**config.mk**
```make
export PLATFORM = ihp-sg13g2
export DESIGN_NAME = mem_access
export DESIGN_NICKNAME = d
export VERILOG_FILES = /design/src/rtl/common.sv /design/src/rtl/mem_align.sv /design/src/rtl/mem_access.sv
export SDC_FILE = /design/constraint.sdc
export NUM_CORES = 1
export LEC_CHECK = 0
export BUFFER_PORTS_ARGS = -buffer_cell sg13g2_buf_2
export CAP_MARGIN = 20
export CORE_MARGIN = 20
export CORE_UTILIZATION = 59
export CTS_BUF_LIST = sg13g2_buf_4 sg13g2_buf_8
export DETAILED_ROUTE_END_ITERATION = 6
export HOLD_SLACK_MARGIN = 0.06
export MAX_ROUTING_LAYER = Metal4
export PLACE_DENSITY_LB_ADDON = 0.3
export REMOVE_ABC_BUFFERS = 1
export SYNTH_ARGS = -nofsm -noshare
export SYNTH_HDL_FRONTEND = slang
export SYNTH_SLANG_ARGS = --single-unit
```
**constraint.sdc**
```tcl
create_clock -name clk -period 4.1 [get_ports clk]
set_clock_uncertainty 0.1 [all_clocks]
set_input_delay 0.205 -clock clk [delete_from_list [all_inputs] [get_ports clk]]
set_output_delay 0.205 -clock clk [all_outputs]
set_load 0.005 [all_outputs]
```
**src/rtl/common.sv**
```systemverilog
// ============================================================================
//  Module   : common (package)
//  Brief    : Shared types for the 64-bit pipeline: operand width, memory op
//             codes, bus access sizes, memory-stage state encoding and the
//             op classification helpers used by the memory-access stage.
//  Revision : 1.0  initial release
// ============================================================================
`default_nettype none

package common;

  typedef logic [63:0] u64;

  // Operation presented to the memory stage; OP_NOP/OP_ALU never touch the bus.
  typedef enum logic [3:0] {
    OP_NOP = 4'd0,
    OP_ALU = 4'd1,
    OP_LB  = 4'd2,
    OP_LH  = 4'd3,
    OP_LW  = 4'd4,
    OP_LD  = 4'd5,
    OP_LBU = 4'd6,
    OP_LHU = 4'd7,
    OP_LWU = 4'd8,
    OP_SB  = 4'd9,
    OP_SH  = 4'd10,
    OP_SW  = 4'd11,
    OP_SD  = 4'd12
  } op_t;

  // Bus access size, encoded as log2(bytes).
  typedef logic [2:0] msize_t;
  localparam msize_t MSIZE1 = 3'd0;
  localparam msize_t MSIZE2 = 3'd1;
  localparam msize_t MSIZE4 = 3'd2;
  localparam msize_t MSIZE8 = 3'd3;

  typedef enum logic [1:0] {
    ST_IDLE = 2'd0,
    ST_REQ  = 2'd1,
    ST_DONE = 2'd2
  } mem_state_t;

  // True for any load or store.
  function automatic logic op_is_mem(op_t op);
    logic r;
    r = 1'b0;
    case (op)
      OP_LB, OP_LH, OP_LW, OP_LD, OP_LBU, OP_LHU, OP_LWU,
      OP_SB, OP_SH, OP_SW, OP_SD: r = 1'b1;
      default:                    r = 1'b0;
    endcase
    return r;
  endfunction

  // Access size of a memory op; non-memory ops report the 1-byte code.
  function automatic msize_t op_size(op_t op);
    msize_t r;
    r = MSIZE1;
    case (op)
      OP_LH, OP_LHU, OP_SH: r = MSIZE2;
      OP_LW, OP_LWU, OP_SW: r = MSIZE4;
      OP_LD, OP_SD:         r = MSIZE8;
      default:              r = MSIZE1;
    endcase
    return r;
  endfunction

  // Natural alignment check on the low address bits; byte ops never fault.
  function automatic logic op_misaligned(op_t op, logic [2:0] a);
    logic r;
    r = 1'b0;
    case (op)
      OP_LH, OP_LHU, OP_SH: r = a[0];
      OP_LW, OP_LWU, OP_SW: r = |a[1:0];
      OP_LD, OP_SD:         r = |a;
      default:              r = 1'b0;
    endcase
    return r;
  endfunction

endpackage

`default_nettype wire

```
**src/rtl/mem_align.sv**
```systemverilog
// ============================================================================
//  Module   : mem_align
//  Brief    : Combinational lane steering for the memory stage. Produces the
//             bus size, write strobes and shifted store data for an op, and
//             the aligned, sign/zero-extended result of a load.
//  Revision : 1.0  initial release
// ============================================================================
`default_nettype none

module mem_align
  import common::*;
(
  input  op_t         op,
  input  logic [2:0]  addr_lo,
  input  logic [63:0] wdata,
  input  logic [63:0] rdata,
  output logic [2:0]  size,
  output logic [7:0]  strobe,
  output logic [63:0] sdata,
  output logic [63:0] ldata,
  output logic        misalign
);

  logic [5:0]  w_shamt;
  logic [63:0] w_sh;

  assign w_shamt = {addr_lo, 3'b000};
  assign w_sh    = rdata >> w_shamt;

  // Size, alignment, strobes and store-lane shift.
  always_comb begin
    size     = op_size(op);
    misalign = op_misaligned(op, addr_lo);
    sdata    = wdata << w_shamt;
    strobe   = 8'h00;
    case (op)
      OP_SB:   strobe = 8'h01 << addr_lo;
      OP_SH:   strobe = 8'h03 << addr_lo;
      OP_SW:   strobe = 8'h0F << addr_lo;
      OP_SD:   strobe = 8'hFF;
      default: strobe = 8'h00;
    endcase
  end

  // Load result extension; anything that is not a load yields zero.
  always_comb begin
    ldata = 64'd0;
    case (op)
      OP_LB:   ldata = {{56{w_sh[7]}},  w_sh[7:0]};
      OP_LH:   ldata = {{48{w_sh[15]}}, w_sh[15:0]};
      OP_LW:   ldata = {{32{w_sh[31]}}, w_sh[31:0]};
      OP_LD:   ldata = w_sh;
      OP_LBU:  ldata = {56'd0, w_sh[7:0]};
      OP_LHU:  ldata = {48'd0, w_sh[15:0]};
      OP_LWU:  ldata = {32'd0, w_sh[31:0]};
      default: ldata = 64'd0;
    endcase
  end

endmodule

`default_nettype wire

```
**src/rtl/mem_access.sv**
```systemverilog
// ============================================================================
//  Module   : mem_access
//  Brief    : Memory-access pipeline stage. Accepts one op from execute, runs
//             it over the data bus with a valid/data_ok handshake, and holds
//             the aligned/extended result for writeback under valid/ready.
//             At most one transaction is in flight.
//  Revision : 1.0  initial release
// ============================================================================
`default_nettype none

module mem_access
  import common::*;
(
  input  logic        clk,
  input  logic        resetn,
  input  logic        in_valid,
  output logic        in_ready,
  input  op_t         in_op,
  input  logic [63:0] in_addr,
  input  logic [63:0] in_wdata,
  output logic        out_valid,
  input  logic        out_ready,
  output op_t         out_op,
  output logic [63:0] mem_rdata,
  output logic        misalign,
  output logic        dreq_valid,
  output logic [63:0] dreq_addr,
  output logic [2:0]  dreq_size,
  output logic [7:0]  dreq_strobe,
  output logic [63:0] dreq_data,
  input  logic        dresp_data_ok,
  input  logic [63:0] dresp_data
);

  mem_state_t  r_state;
  mem_state_t  w_next;

  op_t         r_op;
  logic [63:0] r_addr;
  logic [2:0]  r_size;
  logic [7:0]  r_strobe;
  logic [63:0] r_sdata;
  logic [63:0] r_rdata;
  logic        r_misalign;

  // The aligner sees the incoming op while idle (to register bus fields and
  // decide alignment at accept) and the latched op afterwards (to extend the
  // returning load data). Every output below is registered or state-decoded,
  // so no input reaches an output combinationally.
  op_t         w_a_op;
  logic [2:0]  w_a_lo;
  logic [2:0]  w_size;
  logic [7:0]  w_strobe;
  logic [63:0] w_sdata;
  logic [63:0] w_ldata;
  logic        w_misalign;
  logic        w_accept;
  logic        w_capture;

  assign w_a_op    = (r_state == ST_IDLE) ? in_op        : r_op;
  assign w_a_lo    = (r_state == ST_IDLE) ? in_addr[2:0] : r_addr[2:0];
  assign w_accept  = (r_state == ST_IDLE) && in_valid;
  assign w_capture = (r_state == ST_REQ)  && dresp_data_ok;

  mem_align u_align (
    .op       (w_a_op),
    .addr_lo  (w_a_lo),
    .wdata    (in_wdata),
    .rdata    (dresp_data),
    .size     (w_size),
    .strobe   (w_strobe),
    .sdata    (w_sdata),
    .ldata    (w_ldata),
    .misalign (w_misalign)
  );

  // State register; reset abandons any outstanding request.
  always_ff @(posedge clk) begin
    if (!resetn) r_state <= ST_IDLE;
    else         r_state <= w_next;
  end

  // Next-state and handshake decode, driven from state only.
  always_comb begin
    w_next     = r_state;
    in_ready   = 1'b0;
    out_valid  = 1'b0;
    dreq_valid = 1'b0;
    case (r_state)
      ST_IDLE: begin
        in_ready = 1'b1;
        if (in_valid) begin
          if (op_is_mem(in_op) && !w_misalign) w_next = ST_REQ;
          else                                 w_next = ST_DONE;
        end
      end
      ST_REQ: begin
        dreq_valid = 1'b1;
        if (dresp_data_ok) w_next = ST_DONE;
      end
      ST_DONE: begin
        out_valid = 1'b1;
        if (out_ready) w_next = ST_IDLE;
      end
      default: w_next = ST_IDLE;
    endcase
  end

  // Latch the op and bus fields at accept; capture load data on completion.
  always_ff @(posedge clk) begin
    if (!resetn) begin
      r_op       <= OP_NOP;
      r_addr     <= 64'd0;
      r_size     <= 3'd0;
      r_strobe   <= 8'd0;
      r_sdata    <= 64'd0;
      r_rdata    <= 64'd0;
      r_misalign <= 1'b0;
    end else if (w_accept) begin
      r_op       <= in_op;
      r_addr     <= in_addr;
      r_size     <= w_size;
      r_strobe   <= w_strobe;
      r_sdata    <= w_sdata;
      r_rdata    <= 64'd0;
      r_misalign <= w_misalign;
    end else if (w_capture) begin
      r_rdata    <= w_ldata;
    end
  end

  assign out_op      = r_op;
  assign mem_rdata   = r_rdata;
  assign misalign    = r_misalign;
  assign dreq_addr   = r_addr;
  assign dreq_size   = r_size;
  assign dreq_strobe = r_strobe;
  assign dreq_data   = r_sdata;

endmodule

`default_nettype wire

```
==> results of run 1 <==
metal layers:
metal,vias to the layer above,wire (um),track usage [%],part of all wire (%)
Metal4,0,8210,1.84,11
Metal5,-,0,-,0
Metal3,1143,31500,24.4,42
Metal1,6487,-,-,-
Metal2,6830,35900,43.7,47
power breakdown:
part | internal [uW] | switching, uW | total, uW
registers | 2960 | 76.0 | 3040
logic | 630 | 799 | 1430
clock network | 599 | 533 | 1130
total | 4190 | 1410 | 5600
registers in the layout (all words and copies together) (netlist names):
| name | flops |
|---|---|
| r_state | 2 |
| mem_rdata | 64 |
| dreq_size | 2 |
| out_op | 4 |
| dreq_data | 64 |
| misalign | 1 |
| dreq_addr | 64 |
| dreq_strobe | 8 |
kinds of logic (layout without fill, tap and decap cells):
kind of cell           after synthesis  count (layout)  synth area share, %
AOI/OAI and AO/OA                  461             461                 20.5
buffers and inverters              199             732                 6.82
DFF                                209             209                 44.3
muxes                              165             165                 15.3
other                                2             210               0.0628
and+or+nand+nor                    368             368                 13.0
through the flow:
step,setup slack [ps],utilization (%),cells
after floorplan,-117,-,1457
after global placement,1760,74.1,2036
after detailed placement,1620,74.1,2036
after CTS,1600,79.4,2145
after global routing,1260,79.4,2145
final,1390,79.4,2145
path summary, 6_finish.rpt:
path | to | slack (ps) | startpoint | depth (start not counted)
hold reg to reg | dreq_data[57]$_SDFFE_PN0P_ | 190 | dreq_data[57]$_SDFFE_PN0P_ | 2
setup reg to reg | dreq_addr[44]$_SDFFE_PN0P_ | 1390 | r_state[0]$_SDFFE_PN0P_ | 13
hold / removal | r_state[0]$_SDFFE_PN0P_ | 80 | dresp_data_ok | 3
setup / recovery | dreq_addr[44]$_SDFFE_PN0P_ | 1390 | r_state[0]$_SDFFE_PN0P_ | 13
placed cells by master (no fill, tap or decap), types with 3 or more instances in the layout:
cell / synthesis / final
sg13g2_a21oi_2: 12 / 12
sg13g2_nor2b_1: 22 / 22
sg13g2_buf_2: 35 / 410
sg13g2_mux4_1: 27 / 27
sg13g2_inv_1: 43 / 44
sg13g2_and3_1: 7 / 7
sg13g2_nand2_1: 202 / 202
sg13g2_or2_1: 3 / 3
sg13g2_dfrbpq_1: 209 / 209
sg13g2_and2_1: 14 / 14
sg13g2_nor3_1: 9 / 9
sg13g2_a21o_1: 20 / 20
sg13g2_nand3_1: 23 / 23
sg13g2_tiehi: 1 / 209
sg13g2_dlygate4sd3_1: 0 / 74
sg13g2_buf_1: 104 / 169
sg13g2_nand4_1: 5 / 5
sg13g2_or4_1: 6 / 6
sg13g2_nand2b_1: 33 / 33
sg13g2_buf_8: 3 / 33
sg13g2_a22oi_1: 72 / 72
sg13g2_a221oi_1: 54 / 54
sg13g2_mux2_1: 138 / 138
sg13g2_a21oi_1: 171 / 171
sg13g2_nor2_1: 32 / 32
sg13g2_o21ai_1: 132 / 132
sg13g2_nor4_1: 4 / 4
final cells by class:
type	instances	area [sq um]
Timing Repair Buffer	653	6150
Inverter	44	245
Clock buffer	33	778
Fill cell	1510	7870
Multi-Input combinational cell	994	11300
Clock inverter	2	23.6
Tie cell	210	1520
Sequential cell	209	10200
critical path, delay by kind of cell (launching register included):
family                 cells  cell delay [ps]
AO/OA/AOI/OAI              1              140
flip-flops                 1              250
AND/OR/NAND/NOR            3              480
buffers and inverters      9             1610
timing repair:
action | in CTS | in global routing
hold buffers | 74 | 0
resized for setup | 0 | 0
endpoints found under the hold margin | 74 | 0
==> run_summary.xml, run 1 <==
<?xml version="1.0" encoding="UTF-8"?>
<metrics>
  <group name="placement">
    <metric name="finalWeightedCongestion" unit="">0.808</metric>
    <metric name="post-dp-hpwl" unit="um">55300</metric>
    <metric name="io_buffer_count" unit="">410</metric>
    <metric name="postPlaceCellArea" unit="sq um">28200</metric>
  </group>
  <group name="global_routing">
    <metric name="grt_first_pass_wirelength" unit="um">111000</metric>
    <metric name="grt_usage" unit="%">23.4</metric>
    <metric name="global_route.overflow_total" unit="">0</metric>
    <metric name="antenna_found_initial" unit="">0</metric>
    <metric name="vias_in_the_first_global_route" unit="">13900</metric>
    <metric name="grt_start_max_net_pins" unit="">9</metric>
  </group>
  <group name="finish">
    <metric name="design_area" unit="sq um">30300</metric>
    <metric name="n_antenna_cell" unit="">0</metric>
    <metric name="drive_above_1_share" unit="%">21.5</metric>
    <metric name="area.growth.synth_to_final" unit="%">30.9</metric>
    <metric name="final_nets" unit="">2345</metric>
  </group>
  <group name="clock_network">
    <metric name="total_setup_buffers_inserted_after_cts" unit="">0</metric>
    <metric name="insertion_delay_to_the_later_sink_of_the_worst_skew_pair" unit="ps">280</metric>
    <metric name="clkSinkCount" unit="">209</metric>
    <metric name="cts_made_buffers" unit="">32</metric>
    <metric name="h_tree_depth_reported_by_cts" unit="">2</metric>
    <metric name="clock_tree.root_cell" unit="">sg13g2_buf_8</metric>
    <metric name="tritoncts" unit="">done</metric>
    <metric name="register_clock_pin_slew_on_the_reported_worst_setup_and_hold_paths" unit="ps">40</metric>
    <metric name="clock_tree.buffer_depth" unit="">3</metric>
  </group>
  <group name="floorplanning">
    <metric name="fp-row-count" unit="">51</metric>
    <metric name="die_w" unit="um">238</metric>
    <metric name="io_count" unit="">412</metric>
    <metric name="coreArea" unit="sq um">38100</metric>
    <metric name="die_height" unit="um">238</metric>
    <metric name="initial_utilization" unit="%">60.7</metric>
    <metric name="die-area" unit="sq um">56600</metric>
    <metric name="floorplan.tapcells" unit="">0</metric>
  </group>
  <group name="routing">
    <metric name="vias_per_cell" unit="">6.74</metric>
    <metric name="totalWireLength" unit="um">75700</metric>
    <metric name="drt-wirelength-per-cell" unit="um">35.3</metric>
    <metric name="first_iter_violations" unit="">1679</metric>
    <metric name="count_of_antenna_violating_nets_left_after_detailed_routing" unit="">0</metric>
    <metric name="post-route-drc-count" unit="">0</metric>
    <metric name="dr_total_vias" unit="">14500</metric>
    <metric name="drt_first_pass_iters" unit="">5</metric>
  </group>
  <group name="logic_synthesis">
    <metric name="synth_largest_type_area_fraction" unit="%">44.3</metric>
    <metric name="syn_inst" unit="">1404</metric>
    <metric name="postSynth.topFlopCell" unit="">sg13g2_dfrbpq_1</metric>
    <metric name="synth-seq-area-share" unit="%">44.3</metric>
    <metric name="synth.most_common_cell" unit="">sg13g2_dfrbpq_1</metric>
    <metric name="synthesis.yosys.warnings" unit="">2</metric>
    <metric name="synth.area.top_cells" unit="">sg13g2_dfrbpq_1, sg13g2_mux2_1, sg13g2_a21oi_1, sg13g2_nand2_1, sg13g2_o21ai_1</metric>
    <metric name="post_synth_instance_area" unit="sq um">23100</metric>
    <metric name="postSynthRegisterBits" unit="">209</metric>
    <metric name="netlist.top_cell.by_area" unit="">sg13g2_dfrbpq_1</metric>
    <metric name="netlist-cell-type-count" unit="">34</metric>
    <metric name="post_synth.cell_area_avg" unit="sq um">16.5</metric>
    <metric name="synth.cells.most_frequent" unit="">sg13g2_dfrbpq_1, sg13g2_nand2_1, sg13g2_a21oi_1</metric>
  </group>
  <group name="critical_path">
    <metric name="crit_type" unit="">reg -&gt; reg</metric>
    <metric name="cp_data_required_time" unit="ps">4130</metric>
    <metric name="cpMostUsedCell" unit="">sg13g2_buf_1</metric>
    <metric name="crit_slowest_cell" unit="">sg13g2_dfrbpq_1</metric>
    <metric name="path_cells" unit="">or2_2 -&gt; inv_4 -&gt; buf_1 -&gt; buf_1 -&gt; buf_1 -&gt; nand2_1 -&gt; buf_1 -&gt; buf_1 -&gt; buf_1 -&gt; buf_1 -&gt; buf_1 -&gt; nand2_1 -&gt; a21oi_1</metric>
    <metric name="cp_data_arrival_time" unit="ps">2740</metric>
    <metric name="worstPathMaxFanout" unit="">8</metric>
    <metric name="worst_setup_path_start_kind" unit="">flop</metric>
    <metric name="endpoint_kind" unit="">flop</metric>
    <metric name="cp_slowest_stage_delay" unit="ps">250</metric>
  </group>
  <group name="power">
    <metric name="peakVddDrop" unit="mV">4.79</metric>
    <metric name="power_per_cell_area" unit="nW/um^2">185</metric>
    <metric name="power" unit="uW">5600</metric>
    <metric name="leakage" unit="uW">0.715</metric>
  </group>
  <group name="sta">
    <metric name="tightest_slew" unit="ps">403</metric>
    <metric name="drv_fanout" unit="">0</metric>
    <metric name="timing.final.max_slew_violations" unit="">0</metric>
    <metric name="post-route-period-util" unit="%">66.0</metric>
    <metric name="timing.final.hold_violations" unit="">0</metric>
    <metric name="grt_setup_unrepaired" unit="">no</metric>
    <metric name="tns" unit="ps">0</metric>
    <metric name="highest_achievable_clock_rate" unit="MHz">369</metric>
    <metric name="hold_ws" unit="ps">83.0</metric>
    <metric name="fin_crit" unit="ps">2710</metric>
    <metric name="setup_viol" unit="">0</metric>
    <metric name="worst_slew_margin_rel" unit="%">83.9</metric>
  </group>
  <group name="job">
    <metric name="max_cap_violations" unit="">0</metric>
  </group>
  <group name="outcome">
    <metric name="status" unit="">complete, no violations</metric>
  </group>
  <group name="worst_hold_path">
    <metric name="hold_path.class" unit="">in -&gt; reg</metric>
  </group>
</metrics>
No activity file was read; power rests on OpenSTA's default activity.
==> run 2, diff against run 1 <==
Settings changed: CORE_UTILIZATION 59 to 49.
Clock period 4.1 ns to 2.3 ns, I/O delays scaled along.
==> run 2 against run 1 <==
Global-route usage down 4.0 points. Power increased by 79%. Hold slack got worse by 5.0 ps. Wire length is 3.5% lower. Sequential power up 78%. Cell count grew 2.8%. Critical path type unchanged. Critical endpoint is now dreq_data[61]$_SDFFE_PN0P_.
==> run_summary.xml, run 2 (synthesis gave the netlist of run 1 again) <==
<?xml version="1.0" encoding="UTF-8"?>
<metrics>
  <group name="global_routing">
    <metric name="antenna_found_initial" unit="">0</metric>
    <metric name="global_route.overflow_total" unit="">0</metric>
    <metric name="vias_in_the_first_global_route" unit="">13900</metric>
    <metric name="grt_start_max_net_pins" unit="">9</metric>
    <metric name="grt_usage" unit="%">19.4</metric>
    <metric name="grt_first_pass_wirelength" unit="um">106000</metric>
  </group>
  <group name="floorplanning">
    <metric name="io_count" unit="">412</metric>
    <metric name="die_w" unit="um">257</metric>
    <metric name="floorplan.tapcells" unit="">0</metric>
    <metric name="die_height" unit="um">257</metric>
    <metric name="initial_utilization" unit="%">50.3</metric>
    <metric name="fp-row-count" unit="">56</metric>
    <metric name="die-area" unit="sq um">66200</metric>
    <metric name="coreArea" unit="sq um">45900</metric>
  </group>
  <group name="routing">
    <metric name="first_iter_violations" unit="">1121</metric>
    <metric name="post-route-drc-count" unit="">0</metric>
    <metric name="dr_total_vias" unit="">14000</metric>
    <metric name="routed-wl-metal3" unit="um">32000</metric>
    <metric name="drt-metal2-wl" unit="um">36200</metric>
    <metric name="drt-wirelength-per-cell" unit="um">33.1</metric>
    <metric name="highest-signal-layer" unit="">Metal4</metric>
    <metric name="detailroute.wirelength.metal4" unit="um">4880</metric>
    <metric name="count_of_antenna_violating_nets_left_after_detailed_routing" unit="">0</metric>
    <metric name="totalWireLength" unit="um">73000</metric>
    <metric name="drt_first_pass_iters" unit="">5</metric>
    <metric name="vias_per_cell" unit="">6.34</metric>
  </group>
  <group name="clock_network">
    <metric name="insertion_delay_to_the_later_sink_of_the_worst_skew_pair" unit="ps">280</metric>
    <metric name="clock_tree.root_cell" unit="">sg13g2_buf_8</metric>
    <metric name="tritoncts" unit="">done</metric>
    <metric name="h_tree_depth_reported_by_cts" unit="">2</metric>
    <metric name="clock_tree.buffer_depth" unit="">3</metric>
    <metric name="cts_made_buffers" unit="">32</metric>
    <metric name="clkSinkCount" unit="">209</metric>
    <metric name="register_clock_pin_slew_on_the_reported_worst_setup_and_hold_paths" unit="ps">40</metric>
  </group>
  <group name="critical_path">
    <metric name="cp_slowest_stage_delay" unit="ps">380</metric>
    <metric name="critical_path.n_buffers_inverters" unit="">4</metric>
    <metric name="cp_data_required_time" unit="ps">2360</metric>
    <metric name="cp_data_arrival_time" unit="ps">2230</metric>
    <metric name="crit_type" unit="">reg -&gt; reg</metric>
    <metric name="worst_setup_path_start_kind" unit="">flop</metric>
    <metric name="critical-path-top-delay-family" unit="">buffers and inverters</metric>
    <metric name="cpMostUsedCell" unit="">sg13g2_mux2_1</metric>
    <metric name="path_cells" unit="">or2_2 -&gt; inv_4 -&gt; mux2_1 -&gt; buf_2 -&gt; buf_1 -&gt; mux2_1 -&gt; dlygate4sd3_1 -&gt; a221oi_1 -&gt; a21oi_1</metric>
    <metric name="crit_slowest_cell" unit="">sg13g2_dlygate4sd3_1</metric>
    <metric name="endpoint_kind" unit="">flop</metric>
    <metric name="worstPathMaxFanout" unit="">8</metric>
  </group>
  <group name="power">
    <metric name="peakVddDrop" unit="mV">10.7</metric>
    <metric name="power_per_cell_area" unit="nW/um^2">322</metric>
    <metric name="power" unit="uW">10000</metric>
    <metric name="leakage" unit="uW">1.14</metric>
  </group>
  <group name="sta">
    <metric name="worst_slew_margin_rel" unit="%">83.3</metric>
    <metric name="timing.final.hold_violations" unit="">0</metric>
    <metric name="drv_fanout" unit="">0</metric>
    <metric name="tns" unit="ps">0</metric>
    <metric name="post-route-period-util" unit="%">94.2</metric>
    <metric name="grt_setup_unrepaired" unit="">no</metric>
    <metric name="highest_achievable_clock_rate" unit="MHz">462</metric>
    <metric name="fin_crit" unit="ps">2170</metric>
    <metric name="timing.final.ws_setup" unit="ps">134</metric>
    <metric name="setup_viol" unit="">0</metric>
    <metric name="hold_ws" unit="ps">78.0</metric>
    <metric name="timing.final.max_slew_violations" unit="">0</metric>
    <metric name="tightest_slew" unit="ps">418</metric>
  </group>
  <group name="finish">
    <metric name="drive_above_1_share" unit="%">22.1</metric>
    <metric name="n_antenna_cell" unit="">0</metric>
    <metric name="final_nets" unit="">2405</metric>
    <metric name="layout.cells.most_common" unit="">sg13g2_buf_2</metric>
    <metric name="most_used_cells_in_the_layout_excluding_fill_and_tap_cells" unit="">sg13g2_buf_2, sg13g2_dfrbpq_1, sg13g2_tiehi, sg13g2_nand2_1, sg13g2_buf_1</metric>
    <metric name="area.growth.synth_to_final" unit="%">34.4</metric>
  </group>
  <group name="worst_hold_path">
    <metric name="hold_path.class" unit="">in -&gt; reg</metric>
  </group>
  <group name="placement">
    <metric name="post-dp-hpwl" unit="um">56300</metric>
    <metric name="placement.setup.worst_slack" unit="ps">207</metric>
    <metric name="finalWeightedCongestion" unit="">0.761</metric>
    <metric name="io_buffer_count" unit="">410</metric>
  </group>
  <group name="outcome">
    <metric name="status" unit="">complete, no violations</metric>
  </group>
  <group name="job">
    <metric name="max_cap_violations" unit="">0</metric>
  </group>
</metrics>
==> run 2: cell types whose count changed in the layout (fill, tap and decap cells not counted) <==
cell	delta
sg13g2_buf_2	+20
sg13g2_buf_1	+5
sg13g2_nor3_1	-1
sg13g2_buf_8	+3
sg13g2_a21oi_2	+1
sg13g2_dlygate4sd3_1	+31
sg13g2_a21oi_1	-1
sg13g2_nor3_2	+1
sg13g2_buf_4	+1
==> run 2: worst min-delay path: stages <==
cell	delay, ps
sg13g2_buf_2	50
sg13g2_mux2_1	90
sg13g2_a221oi_1	70
sg13g2_a21oi_1	70
==> run 2: area by class of cell <==
type	count	area, sq um
Sequential cell	209	10200
Clock buffer	33	778
Clock inverter	2	23.6
Tie cell	210	1520
Fill cell	2213	14800
Multi-Input combinational cell	994	11300
Inverter	44	245
Timing Repair Buffer	713	6960
==> run 2: path summary, 6_finish.rpt <==
kind / start / end / slack (ps) / depth (start not counted)
max: r_state[1]$_SDFFE_PN0P_ / dreq_data[61]$_SDFFE_PN0P_ / 130 / 9
min: in_wdata[58] / dreq_data[58]$_SDFFE_PN0P_ / 80 / 4
max reg2reg: r_state[1]$_SDFFE_PN0P_ / dreq_data[61]$_SDFFE_PN0P_ / 130 / 9
min reg2reg: dreq_data[57]$_SDFFE_PN0P_ / dreq_data[57]$_SDFFE_PN0P_ / 180 / 2
==> run 2: power breakdown <==
group          switching, uW  internal (uW)
registers                121           5280
clock network            953           1070
logic                   1400           1200
==> run 2: through the flow <==
step | util (%) | instance area (sq um) | std cells
after floorplan | - | 23300 | 1457
after global placement | 62.2 | 28500 | 2065
after detailed placement | 62.2 | 28500 | 2065
final | 67.7 | 31100 | 2205
after global routing | 67.7 | 31100 | 2205
after CTS | 67.6 | 31100 | 2205
==> run 2: timing repair <==
action / 4_1_cts / 5_1_grt
endpoints found under the hold margin: 109 / 0
gates resized for setup: 0 / 5
setup buffers: 0 / 0
hold buffers: 105 / 0
setup endpoints to repair: 0 / 4
==> run 2: metal layers <==
metal / global-route usage (%) / vias to the layer above
Metal3: 21.5 / 691
Metal1: - / 6614
Metal2: 35.4 / 6671
Metal4: 0.719 / 0
Metal5: - / -
==> run 3, diff against run 2 <==
Settings changed: CORE_ASPECT_RATIO set to 2, RECOVER_POWER set to 50.
==> run 3 against run 2 <==
Wire length is 3.8% higher. Via count grew 1.7%. Core utilization fell by 1.4 points.
==> run_summary.xml, run 3 (synthesis gave the netlist of run 1 again) <==
<?xml version="1.0" encoding="UTF-8"?>
<metrics>
  <group name="global_routing">
    <metric name="globalRoute.busiestLayer" unit="">Metal2</metric>
    <metric name="vias_in_the_first_global_route" unit="">13800</metric>
    <metric name="global_route.usage.metal3" unit="%">19.9</metric>
    <metric name="grt_usage" unit="%">19.9</metric>
    <metric name="global_route.overflow_total" unit="">0</metric>
    <metric name="antenna_found_initial" unit="">0</metric>
    <metric name="global_route.usage.metal4" unit="%">2.28</metric>
    <metric name="grt_first_pass_wirelength" unit="um">109000</metric>
    <metric name="grt_start_max_net_pins" unit="">9</metric>
    <metric name="use_metal2" unit="%">37.4</metric>
  </group>
  <group name="routing">
    <metric name="routed-wl-metal3" unit="um">30500</metric>
    <metric name="detailroute.wirelength.metal4" unit="um">8180</metric>
    <metric name="vias_per_cell" unit="">6.45</metric>
    <metric name="drt-wirelength-per-cell" unit="um">34.4</metric>
    <metric name="drt_first_pass_iters" unit="">5</metric>
    <metric name="drt-metal2-wl" unit="um">37100</metric>
    <metric name="post-route-drc-count" unit="">0</metric>
    <metric name="count_of_antenna_violating_nets_left_after_detailed_routing" unit="">0</metric>
    <metric name="dr_total_vias" unit="">14200</metric>
    <metric name="first_iter_violations" unit="">1298</metric>
    <metric name="totalWireLength" unit="um">75800</metric>
  </group>
  <group name="clock_network">
    <metric name="tritoncts" unit="">done</metric>
    <metric name="insertion_delay_to_the_later_sink_of_the_worst_skew_pair" unit="ps">290</metric>
    <metric name="clkSinkCount" unit="">209</metric>
    <metric name="cts_made_buffers" unit="">32</metric>
    <metric name="clock_tree.buffer_depth" unit="">3</metric>
    <metric name="clock_tree.root_cell" unit="">sg13g2_buf_8</metric>
    <metric name="h_tree_depth_reported_by_cts" unit="">2</metric>
    <metric name="register_clock_pin_slew_on_the_reported_worst_setup_and_hold_paths" unit="ps">40</metric>
  </group>
  <group name="sta">
    <metric name="timing.final.hold_violations" unit="">0</metric>
    <metric name="fin_crit" unit="ps">2190</metric>
    <metric name="post-route-period-util" unit="%">95.2</metric>
    <metric name="worst_slew_margin_rel" unit="%">86.4</metric>
    <metric name="grt_setup_unrepaired" unit="">no</metric>
    <metric name="tightest_slew" unit="ps">340</metric>
    <metric name="drv_fanout" unit="">0</metric>
    <metric name="highest_achievable_clock_rate" unit="MHz">457</metric>
    <metric name="hold_ws" unit="ps">83.6</metric>
    <metric name="setup_viol" unit="">0</metric>
    <metric name="timing.final.max_slew_violations" unit="">0</metric>
  </group>
  <group name="critical_path">
    <metric name="worst_setup_path_start_kind" unit="">flop</metric>
    <metric name="startpoint" unit="">r_state[1]$_SDFFE_PN0P_</metric>
    <metric name="worstPathMaxFanout" unit="">8</metric>
    <metric name="cp_data_required_time" unit="ps">2360</metric>
    <metric name="endpoint_kind" unit="">flop</metric>
    <metric name="critical_path.reg2reg.startpoint" unit="">r_state[1]$_SDFFE_PN0P_</metric>
    <metric name="crit_type" unit="">reg -&gt; reg</metric>
    <metric name="cp_data_arrival_time" unit="ps">2250</metric>
  </group>
  <group name="floorplanning">
    <metric name="initial_utilization" unit="%">49.9</metric>
    <metric name="fp-row-count" unit="">80</metric>
    <metric name="io_count" unit="">412</metric>
    <metric name="die_height" unit="um">347</metric>
    <metric name="coreArea" unit="sq um">46300</metric>
    <metric name="die-area" unit="sq um">67200</metric>
    <metric name="floorplan.tapcells" unit="">0</metric>
    <metric name="die_w" unit="um">194</metric>
  </group>
  <group name="finish">
    <metric name="n_antenna_cell" unit="">0</metric>
    <metric name="design_area" unit="sq um">30700</metric>
    <metric name="utilization" unit="%">66.3</metric>
    <metric name="layout.cells.most_common" unit="">sg13g2_buf_1</metric>
    <metric name="drive_above_1_share" unit="%">13.2</metric>
    <metric name="final_cells" unit="">2203</metric>
    <metric name="most_used_cells_in_the_layout_excluding_fill_and_tap_cells" unit="">sg13g2_buf_1, sg13g2_buf_2, sg13g2_dfrbpq_1, sg13g2_tiehi, sg13g2_nand2_1</metric>
    <metric name="fillCellCount" unit="">2351</metric>
    <metric name="final_nets" unit="">2403</metric>
    <metric name="area.growth.synth_to_final" unit="%">32.8</metric>
  </group>
  <group name="worst_hold_path">
    <metric name="hold_path.class" unit="">in -&gt; reg</metric>
    <metric name="hold_path_startpoint" unit="">in_wdata[57]</metric>
  </group>
  <group name="outcome">
    <metric name="status" unit="">complete, no violations</metric>
  </group>
  <group name="placement">
    <metric name="finalWeightedCongestion" unit="">0.766</metric>
    <metric name="dp.cells" unit="">2066</metric>
    <metric name="io_buffer_count" unit="">410</metric>
    <metric name="postPlaceCellArea" unit="sq um">28600</metric>
    <metric name="post-dp-hpwl" unit="um">59300</metric>
  </group>
  <group name="power">
    <metric name="peakVddDrop" unit="mV">5.50</metric>
    <metric name="power_per_cell_area" unit="nW/um^2">326</metric>
    <metric name="leakage" unit="uW">1.16</metric>
  </group>
  <group name="job">
    <metric name="max_cap_violations" unit="">0</metric>
  </group>
</metrics>
-- run 3: cell count changes in the layout (fill, tap and decap cells not counted), moves of 3 or more --
| cell | before | now |
|---|---|---|
| sg13g2_buf_4 | 1 | 5 |
| sg13g2_buf_2 | 430 | 226 |
| sg13g2_buf_1 | 174 | 375 |
| sg13g2_dlygate4sd3_1 | 105 | 102 |
-- run 3: path summary, 6_finish.rpt --
| path | end | slack, ps | depth (start not counted) |
|---|---|---|---|
| setup reg to reg | mem_rdata[63]$_SDFFE_PP0P_ | 110 | 10 |
| setup / recovery | mem_rdata[63]$_SDFFE_PP0P_ | 110 | 10 |
| hold reg to reg | dreq_data[9]$_SDFFE_PN0P_ | 180 | 2 |
| hold / removal | dreq_data[57]$_SDFFE_PN0P_ | 80 | 5 |
-- run 3: worst max-delay path, stage by stage (launching register included) --
cell and delay [ps]:
sg13g2_dfrbpq_1 250, sg13g2_or2_2 170, sg13g2_buf_1 190, sg13g2_mux2_2 280
sg13g2_o21ai_1 80, sg13g2_nand4_1 190, sg13g2_buf_1 210, sg13g2_buf_1 170
sg13g2_buf_1 130, sg13g2_a221oi_1 180, sg13g2_a21oi_1 100
-- run 3: layer usage --
metal   vias up  part of all wire (%)
Metal1     6619                     -
Metal4        0                    11
Metal2     6578                    49
Metal5        -                     0
Metal3     1012                    40
-- run 3: layout make-up --
class	count	area, sq um	share of cell area [%]
Tie cell	210	1520	4.96
Clock buffer	33	778	2.54
Inverter	44	245	0.798
Clock inverter	2	23.6	0.0768
Sequential cell	209	10200	33.3
Multi-Input combinational cell	994	11300	36.8
Timing Repair Buffer	711	6580	21.4
-- run 3: through the flow --
step | total power (uW) | setup TNS, ps | worst slack [ps]
5_1_grt | 10400 | 0 | 1.39
3_5_place_dp | 7910 | -1140 | -101
2_1_floorplan | 6970 | -199650 | -1920
3_3_place_gp | 7850 | 0 | 20.7
6_report | 10000 | 0 | 111
4_1_cts | 9990 | 0 | 40.5
-- run 3: report_power, final --
group / switching [uW] / total [uW] / internal, uW
Sequential: 115 / 5390 / 5280
Combinational: 1440 / 2600 / 1150
Clock: 961 / 2030 / 1070
-- run 3: repair_timing --
action | in CTS | in global routing
hold buffers | 100 | 2
setup buffers | 0 | 1
endpoints found under the setup margin | 27 | 62
pin swaps | 0 | 1
resized for setup | 4 | 8
hold endpoints to repair | 108 | 2
